## src/rtl/gpu_pkg.sv

```systemverilog
// Shared GPU definitions: instruction opcodes, MSB-first instruction field positions, memory unit FSM states.
// Latency: n/a (types, constants and a constant helper function only).
// Backpressure: n/a.
package gpu_pkg;

    // Instruction opcodes, shared with the controller.
    typedef enum logic [3:0] {
        OP_NOP       = 4'b0000,
        OP_END       = 4'b0001,
        OP_XOR       = 4'b0010,
        OP_ADDI      = 4'b0011,
        OP_BGE       = 4'b0100,
        OP_JUMP      = 4'b0101,
        OP_SMA       = 4'b0110,
        OP_LOADI     = 4'b0111,
        OP_SENDL     = 4'b1000,
        OP_LOADB     = 4'b1001,
        OP_LOAD      = 4'b1010,
        OP_WRITEB    = 4'b1011,
        OP_WRITE     = 4'b1100,
        OP_OR        = 4'b1101,
        OP_SENDITERS = 4'b1110
    } opcode_e;

    // Field positions counted MSB-first: position 0 is the instruction MSB.
    localparam int OPC_POS   = 0;
    localparam int OPC_BITS  = 4;
    localparam int REGA_POS  = 4;
    localparam int REGA_BITS = 4;
    localparam int IMM_POS   = 8;
    localparam int IMM_BITS  = 16;
    localparam int REGB_POS  = 24;
    localparam int REGB_BITS = 4;

    // Cache read sequencer states.
    typedef enum logic [1:0] {
        ST_IDLE = 2'd0,
        ST_RD1  = 2'd1,
        ST_RD2  = 2'd2
    } rd_state_e;

    // Converts an MSB-first field position into the LSB index of a [W-1:0] vector.
    function automatic int field_lsb(input int instr_width, input int pos, input int bits);
        return instr_width - pos - bits;
    endfunction

endpackage

```

## src/rtl/mem_instr_unit.sv

```systemverilog
// Memory instruction unit: decodes SMA/LOADI/SENDL/WRITEB/WRITE, owns the line buffer, drives cache BRAM and FMA operand line.
// Latency: SENDL/WRITE outputs 1 cycle after strobe; WRITEB fma_write_out 3 cycles after strobe (address shown in the issue cycle).
// Backpressure: none; busy_out high during a WRITEB read, instructions arriving then are dropped and overrun_out sticks high.
// Ports: clk_in/rst_in (sync, active-high); instr_in/instr_valid_in from controller; cache_* to external BRAM
//        (2-cycle read latency); fma_* operand line and flags to the FMA lanes; busy_out, overrun_out status.
module mem_instr_unit #(
    parameter int INSTRUCTION_WIDTH = 32,
    parameter int DATA_CACHE_WIDTH  = 16,
    parameter int DATA_CACHE_DEPTH  = 4096,
    parameter int FMA_COUNT         = 2,
    localparam int LINE_WORDS       = 3 * FMA_COUNT,
    localparam int LINE_WIDTH       = LINE_WORDS * DATA_CACHE_WIDTH,
    localparam int ADDR_W           = $clog2(DATA_CACHE_DEPTH)
) (
    input  logic                         clk_in,
    input  logic                         rst_in,
    input  logic [INSTRUCTION_WIDTH-1:0] instr_in,
    input  logic                         instr_valid_in,
    output logic                         busy_out,
    output logic [ADDR_W-1:0]            cache_addr_out,
    output logic [LINE_WIDTH-1:0]        cache_din_out,
    output logic                         cache_we_out,
    input  logic [LINE_WIDTH-1:0]        cache_dout_in,
    output logic [LINE_WIDTH-1:0]        fma_line_out,
    output logic                         fma_write_out,
    output logic                         fma_replace_c_out,
    output logic                         fma_valid_out,
    output logic                         overrun_out
);
    import gpu_pkg::*;

    localparam int OPC_LSB  = field_lsb(INSTRUCTION_WIDTH, OPC_POS, OPC_BITS);
    localparam int REGA_LSB = field_lsb(INSTRUCTION_WIDTH, REGA_POS, REGA_BITS);
    localparam int IMM_LSB  = field_lsb(INSTRUCTION_WIDTH, IMM_POS, IMM_BITS);
    localparam int REGB_LSB = field_lsb(INSTRUCTION_WIDTH, REGB_POS, REGB_BITS);

    // Decoded fields
    opcode_e                     w_opcode;
    logic [REGA_BITS-1:0]        w_reg_a;
    logic [REGB_BITS-1:0]        w_reg_b;
    logic [ADDR_W-1:0]           w_imm_addr;
    logic [DATA_CACHE_WIDTH-1:0] w_imm_data;

    assign w_opcode   = opcode_e'(instr_in[OPC_LSB +: OPC_BITS]);
    assign w_reg_a    = instr_in[REGA_LSB +: REGA_BITS];
    assign w_reg_b    = instr_in[REGB_LSB +: REGB_BITS];
    // Immediate is truncated to the address/word width; upper bits wrap away.
    assign w_imm_addr = instr_in[IMM_LSB +: ADDR_W];
    assign w_imm_data = instr_in[IMM_LSB +: DATA_CACHE_WIDTH];

    // State
    rd_state_e                   r_state;
    rd_state_e                   w_state_nxt;
    logic [DATA_CACHE_WIDTH-1:0] r_line_buf [LINE_WORDS];
    logic [LINE_WIDTH-1:0]       w_line_packed;
    logic [ADDR_W-1:0]           r_mem_addr;
    logic [ADDR_W-1:0]           r_cache_addr;
    logic [LINE_WIDTH-1:0]       r_cache_din;
    logic                        r_cache_we;
    logic [LINE_WIDTH-1:0]       r_fma_line;
    logic                        r_fma_write;
    logic                        r_fma_replace_c;
    logic                        r_fma_valid;
    logic                        r_wb_replace_c;
    logic                        r_wb_valid;
    logic                        r_overrun;

    logic w_accept;
    logic w_drop;
    logic w_rd_issue;

    assign w_accept   = instr_valid_in && (r_state == ST_IDLE) && !rst_in;
    assign w_drop     = instr_valid_in && (r_state != ST_IDLE);
    assign w_rd_issue = w_accept && (w_opcode == OP_WRITEB);

    // Word i of the line sits at bits [i*W +: W]; lane i owns words 3i..3i+2.
    always_comb begin
        w_line_packed = '0;
        for (int i = 0; i < LINE_WORDS; i++) begin
            w_line_packed[i*DATA_CACHE_WIDTH +: DATA_CACHE_WIDTH] = r_line_buf[i];
        end
    end

    // WRITEB read sequencer: the address is driven combinationally in the issue
    // cycle so the 2-cycle BRAM data lands exactly while the FSM is in RD2.
    always_ff @(posedge clk_in) begin
        if (rst_in) begin
            r_state <= ST_IDLE;
        end else begin
            r_state <= w_state_nxt;
        end
    end

    always_comb begin
        w_state_nxt = r_state;
        case (r_state)
            ST_IDLE: if (w_rd_issue) w_state_nxt = ST_RD1;
            ST_RD1:  w_state_nxt = ST_RD2;
            ST_RD2:  w_state_nxt = ST_IDLE;
            default: w_state_nxt = ST_IDLE;
        endcase
    end

    always_ff @(posedge clk_in) begin
        if (rst_in) begin
            for (int i = 0; i < LINE_WORDS; i++) begin
                r_line_buf[i] <= '0;
            end
            r_mem_addr      <= '0;
            r_cache_addr    <= '0;
            r_cache_din     <= '0;
            r_cache_we      <= 1'b0;
            r_fma_line      <= '0;
            r_fma_write     <= 1'b0;
            r_fma_replace_c <= 1'b0;
            r_fma_valid     <= 1'b0;
            r_wb_replace_c  <= 1'b0;
            r_wb_valid      <= 1'b0;
            r_overrun       <= 1'b0;
        end else begin
            r_cache_we  <= 1'b0;
            r_fma_write <= 1'b0;

            if (w_drop) begin
                r_overrun <= 1'b1;
            end

            // BRAM data is valid now; hand it to the FMAs with the flags latched at issue.
            if (r_state == ST_RD2) begin
                r_fma_line      <= cache_dout_in;
                r_fma_write     <= 1'b1;
                r_fma_replace_c <= r_wb_replace_c;
                r_fma_valid     <= r_wb_valid;
            end

            if (w_accept) begin
                case (w_opcode)
                    OP_SMA: r_mem_addr <= w_imm_addr;
                    OP_LOADI: begin
                        // Out-of-range word index matches no entry and is a no-op.
                        for (int i = 0; i < LINE_WORDS; i++) begin
                            if (int'(w_reg_a) == i) begin
                                r_line_buf[i] <= w_imm_data;
                            end
                        end
                    end
                    OP_SENDL: begin
                        r_cache_addr <= r_mem_addr;
                        r_cache_din  <= w_line_packed;
                        r_cache_we   <= 1'b1;
                    end
                    OP_WRITEB: begin
                        r_cache_addr   <= w_imm_addr;
                        r_wb_replace_c <= (w_reg_a != '0);
                        r_wb_valid     <= (w_reg_b != '0);
                    end
                    OP_WRITE: begin
                        r_fma_line      <= w_line_packed;
                        r_fma_write     <= 1'b1;
                        r_fma_replace_c <= (w_reg_a != '0);
                        r_fma_valid     <= (w_reg_b != '0);
                    end
                    default: ;
                endcase
            end
        end
    end

    assign busy_out          = (r_state != ST_IDLE);
    assign cache_addr_out    = w_rd_issue ? w_imm_addr : r_cache_addr;
    assign cache_din_out     = r_cache_din;
    assign cache_we_out      = r_cache_we;
    assign fma_line_out      = r_fma_line;
    assign fma_write_out     = r_fma_write;
    assign fma_replace_c_out = r_fma_replace_c;
    assign fma_valid_out     = r_fma_valid;
    assign overrun_out       = r_overrun;

endmodule

```

## config.mk

```make
export PLATFORM = asap7
export DESIGN_NAME = mem_instr_unit
export DESIGN_NICKNAME = d
export VERILOG_FILES = /design/src/rtl/gpu_pkg.sv /design/src/rtl/mem_instr_unit.sv
export SDC_FILE = /design/constraint.sdc
export NUM_CORES = 1
export LEC_CHECK = 0
export BUFFER_PORTS_ARGS = -buffer_cell BUFx4_ASAP7_75t_R
export CORE_MARGIN = 2
export CORE_UTILIZATION = 51
export CORNER = BC
export CTS_CLUSTER_DIAMETER = 30
export DETAILED_ROUTE_END_ITERATION = 10
export PLACE_DENSITY = 0.76
export SLEW_MARGIN = 0
export SYNTH_ARGS = -nofsm -noshare
export SYNTH_HDL_FRONTEND = slang
export SYNTH_SLANG_ARGS = --single-unit
```

## constraint.sdc

```tcl
# times in ps, capacitances in fF
create_clock -name clk_in -period 290 [get_ports clk_in]
set_input_delay 43.5 -clock clk_in [delete_from_list [all_inputs] [get_ports clk_in]]
set_output_delay 43.5 -clock clk_in [all_outputs]
set_load 1 [all_outputs]
```

==> flow_summary.ini, run 1 <==
[synthesis]
synth_cell_types = 27
synth-seq-cells = 321
yosys_warnings = 1
syn_area_um2 = 218
synthCells = 1810
ys_seq_area_share_pct = 42.9
synth_area_per_cell_um2 = 0.120
syn_nets = 1941

[floorplan]
fp.dieW_um = 24.7
die-area_um2 = 609
start_util_pct = 52.3
num_rows = 75
top_level_ports = 341
die_y_um = 24.7
core_area_um2 = 417

[setup_path]
r2r_end = cache_din_out[30]$_SDFFE_PP0P_
reg2reg_setup_slack_ps = 49
r2r-start = r_state[0]$_SDFFE_PP0P_
cp_max_fo = 19
reg2reg_depth = 7
end_kind = output pin
crit_type = reg -> out
critPathLaunchType = flop
worstPathArrival_ps = 236
required_ps = 247
cp-endpoint = cache_addr_out[8]
cp-startpoint = r_state[0]$_SDFFE_PP0P_

[finish]
final_cell_mix = BUFx4, INVx1, DFFHQNx1
fillerInstances = 2138
drive_above_1_share_pct = 36.8
area_growth_syn_to_layout_pct = 18.9
final_common_cell = BUFx4
finalNetCount = 2211
diodes = 0

[clock_tree]
clk_pin_slew_ps = 12
cts_tree = built
cts_root_buf = BUFx4
cts_max_level = 2
clkSinkCount = 321
clk_latency_ps = 73
cts_made_buffers = 38
clockBufferDepth = 3

[sta]
fin_skew_ps = 4.43
finalCritPeriodShare_pct = 96.5
setup_tns_ps = 0
tightest_slew_ps = 226
max_freq_mhz = 3570
fin_crit_ps = 280
relSlewSlack_pct = 29.2
hold_viol = 0
drv_slew = 0
setup_viol = 0
rsz0062_at_grt = no

[placed_design]
post-dp-hpwl_mm = 4.08
gp_congestion = 0.571
io_buffers = 336

[power_and_ir_drop]
ir_drop_mv = 4.33
p_sw_share_pct = 22.2
pwr-share-seq_pct = 51.4
power.internal_uw = 2580
power_uw = 3320
power_leakage_uw = 0.189
p_per_area_nw_per_um2 = 12800
combPwrFrac_pct = 8.1
switchingPower_uw = 736
power_frac_clock_pct = 40.5

[global_routing]
grt_pass1_vias = 15279
grt_util_all_layers_pct = 10.9
grt-ovfl-total = 0
busiest_layer = M2
use_m3_pct = 20.8
grt_use_m4_pct = 5.38
grt_pass1_wl_mm = 8.63
use_m2_pct = 24.6
grt_max_degree = 152

[route]
wirelength_m2_mm = 2.15
avgRoutedWirePerCell_um = 2.58
dr_wl_m3_mm = 2.62
m4WireLength_um = 798
wirelength_mm = 5.81
first_pass_iters = 4
drcViolationCount = 0
ant_nets = 0
vias = 17250
viasPerCell = 7.66
first_iter_violations = 551

[worst_hold_path]
hold_depth = 3
hold_class = in -> reg

[run_status]
outcome = finished, final reports clean

[flow_run]
max_cap_viol_count = 0
how the worst min path moves through the flow:
stage	startpoint	end	slack [ps]
after floorplan	r_state[1]$_SDFFE_PP0P_	r_state[1]$_SDFFE_PP0P_	40
after global placement	r_state[1]$_SDFFE_PP0P_	r_state[1]$_SDFFE_PP0P_	44
after detailed placement	r_state[1]$_SDFFE_PP0P_	r_state[1]$_SDFFE_PP0P_	45
after CTS	instr_valid_in	overrun_out$_SDFFE_PP0P_	0.9
after global routing	instr_in[23]	r_line_buf[0][15]$_SDFFCE_PN0P_	4
final	instr_in[23]	r_line_buf[0][15]$_SDFFCE_PN0P_	9
flip-flops by register name, summed over array words and instances (netlist names), 2 cells and up:
name,count
fma_line_out,96
r_line_buf,96
r_state,2
r_cache_addr,12
r_mem_addr,12
cache_din_out,96
metal layers:
layer	up-vias	share of wire, %
M1	6624	-
M2	9150	37
M3	1219	45
M4	255	14
M5	2	4.1
M6	0	0.052
M7	-	0
per-stage QoR:
step / instance area, µm² / setup slack [ps] / hold slack (ps) / utilization [%] / instances
2_1_floorplan: 218 / 69.5 / 40.4 / - / 1810
3_3_place_gp: 248 / 35.9 / 44.1 / 59.6 / 2168
3_5_place_dp: 248 / 32.4 / 44.6 / 59.6 / 2168
4_1_cts: 259 / 5.64 / 0.900 / 62.1 / 2249
5_1_grt: 259 / 0.283 / 3.84 / 62.2 / 2253
6_report: 259 / 10.2 / 9.31 / 62.2 / 2253
critical path, cell delays in order, from the launching register on:
cell	delay [ps]
DFFHQNx2	45
AND2x4	20
AND3x4	24
BUFx10	21
AND3x1	15
AO21x1	15
BUFx4	18
logic make-up after synthesis:
family | after synthesis | synth area share, %
simple gates | 496 | 20.6
buf+inv | 506 | 12.9
compound gates | 487 | 23.5
flops | 321 | 42.9
repair_timing:
item | 4_1_cts | 5_1_grt
setup endpoints to repair | 12 | 11
setup buffers | 1 | 3
hold buffers | 16 | 1
pin swaps | 0 | 2
endpoints found under the hold margin | 29 | 1
gates resized for setup | 4 | 0
cloned | 1 | 0
cells in the mapped netlist, drive strengths merged:
cell type  instances  area [µm²]
OA211            239        27.9
AND2               7       0.671
OR4               50        5.10
OR3               99        8.66
AOI211             2       0.350
OR2                1      0.0875
OR5                2       0.233
NAND2            103        9.01
AO21             176        15.4
OA21              46        4.69
AND4              16        1.63
AO22              12        1.57
NOR2              66        5.77
AND5               5       0.758
AND3             146        12.8
AOI21             12        1.40
BUF              175        13.7
INV              331        14.6
DFFHQN           321        93.6
NOR3               1       0.160
power by group through the flow:
stage | Clock [µW] | Combinational, µW | Sequential, µW
after floorplan | 0 | 152 | 1760
after global placement | 0 | 258 | 1760
after detailed placement | 0 | 259 | 1760
after CTS | 1350 | 266 | 1710
after global routing | 1400 | 277 | 1700
final | 1340 | 267 | 1700
final cells by class:
type | instances | area, µm² | area share (%)
clock buffers | 63 | 9.01 | 3.48
inverters | 331 | 14.6 | 5.62
multi-input cells | 983 | 96.7 | 37.3
flip-flops and latches | 321 | 93.6 | 36.1
well taps | 150 | 4.37 | 1.69
repair buffers | 405 | 41.0 | 15.8
Note: power is estimated with default switching activity, not from simulation.
==> inputs of run 2 (changes only) <==
Settings changed: CORE_UTILIZATION 51 to 29, PLACE_DENSITY 0.76 to unset.
==> flow_summary.ini, run 2 (synthesis results as in run 1) <==
[sta]
rsz0062_at_grt = no
finalCritPeriodShare_pct = 95.9
hold_viol = 0
setup_viol = 0
setup_tns_ps = 0
tightest_slew_ps = 306
relSlewSlack_pct = 4.26
max_freq_mhz = 3600
fin_skew_ps = 5.17
drv_slew = 0
fin_crit_ps = 278

[floorplan]
fp.dieW_um = 31.4
die-area_um2 = 987
core_area_um2 = 738
start_util_pct = 29.5
die_y_um = 31.4
top_level_ports = 341
num_rows = 100

[power_and_ir_drop]
ir_drop_mv = 7.70
power_uw = 3300
power_leakage_uw = 0.188
p_per_area_nw_per_um2 = 12700

[clock_tree]
clkSinkCount = 321
clk_pin_slew_ps = 14
clockBufferDepth = 3
clk_latency_ps = 68
cts_tree = built
cts_made_buffers = 19
cts_max_level = 1
cts_root_buf = BUFx8

[setup_path]
required_ps = 247
crit_type = reg -> out
cp_max_fo = 16
worstPathArrival_ps = 235
reg2reg_setup_slack_ps = 27
crit_path_top_delay_cell = DFFHQNx1
end_kind = output pin
max_stage_delay_ps = 45
critPathLaunchType = flop
cp_cell_sequence = AND2x4 -> AND3x4 -> BUFx6f -> AND3x1 -> AO21x1 -> BUFx4

[route]
first_iter_violations = 420
drcViolationCount = 0
wirelength_m2_mm = 2.77
ant_nets = 0
m4WireLength_um = 577
first_pass_iters = 4
dr_wl_m3_mm = 3.14
wirelength_mm = 6.78
avgRoutedWirePerCell_um = 2.94
vias = 16976
viasPerCell = 7.36

[finish]
finalNetCount = 2175
drive_above_1_share_pct = 35.3
area_growth_syn_to_layout_pct = 19.0
final_cell_mix = BUFx4, INVx1, DFFHQNx1
fillerInstances = 3557
diodes = 0
final_common_cell = BUFx4
final_util_pct = 35.2

[global_routing]
grt-ovfl-total = 0
grt_pass1_vias = 15287
grt_util_all_layers_pct = 7.86
grt_max_degree = 175
grt_pass1_wl_mm = 9.74

[flow_run]
max_cap_viol_count = 0

[placed_design]
gp_congestion = 0.529
post-dp-hpwl_mm = 4.76
io_buffers = 336

[run_status]
outcome = finished, final reports clean

[worst_hold_path]
hold_class = in -> reg
run 2: cell types whose count changed in the layout (fill, tap and decap cells not counted), moves of 2 or more:
| cell | previous run | this run |
|---|---|---|
| BUFx8 | 36 | 3 |
| BUFx2 | 28 | 7 |
| BUFx16f | 0 | 16 |
| BUFx4f | 10 | 2 |
| BUFx4 | 342 | 336 |
| INVx3 | 1 | 6 |
| BUFx12 | 1 | 3 |
| BUFx6f | 13 | 11 |
run 2: final timing paths:
check	start	endpoint	cells past startpoint
min	instr_in[21]	r_line_buf[0][13]$_SDFFCE_PN0P_	2
max reg2reg	r_state[0]$_SDFFE_PP0P_	fma_line_out[36]$_SDFF_PP0_	5
min reg2reg	r_state[1]$_SDFFE_PP0P_	r_state[1]$_SDFFE_PP0P_	1
max	r_state[1]$_SDFFE_PP0P_	cache_addr_out[9]	6
run 2: layer usage:
layer	vias up	share of wire (%)	track usage [%]
M1	6541	-	-
M2	9311	41	17.8
M3	912	46	15.6
M4	212	8.5	3.00
M5	0	4.3	1.95
M6	0	0	0
M7	-	0	0
run 2: critical path: cells and delay by family, from the launching register on:
kind,cells,cell delay [ps]
AO/OA/AOI/OAI,1,14
buffers and inverters,2,38
flip-flops,1,45
AND/OR/NAND/NOR,3,66
run 2: cell type report:
cell class                 count  area, µm²  share of cell area (%)
clock buffer                  27       7.17                    2.76
multi-input combinational    983       96.7                    37.2
clock inverter                 6      0.744                   0.287
timing repair buffer         388       39.4                    15.2
inverter                     331       14.6                    5.61
sequential                   321       93.6                    36.1
tap                          251       7.32                    2.82
run 2: timing repair:
action,CTS,global route
endpoints found under the setup margin,12,12
hold buffers,5,0
endpoints found under the hold margin,5,0
resized for setup,3,0
pin swaps,0,1
cloned,0,0
setup buffers,1,2
run 2: stage by stage:
step           cell area, µm²  setup WS (ps)  hold slack [ps]  std cells
2_1_floorplan             218           69.5             40.4       1810
3_3_place_gp              251           29.0             44.0       2266
3_5_place_dp              251           27.1             44.7       2266
4_1_cts                   259           1.63            0.172       2305
5_1_grt                   259           1.95            0.998       2307
6_report                  259           11.9             5.88       2307
run 2: power by group:
group | switching, µW | internal [µW]
Clock | 626 | 707
Sequential | 5.97 | 1690
Combinational | 143 | 125
Total | 775 | 2530
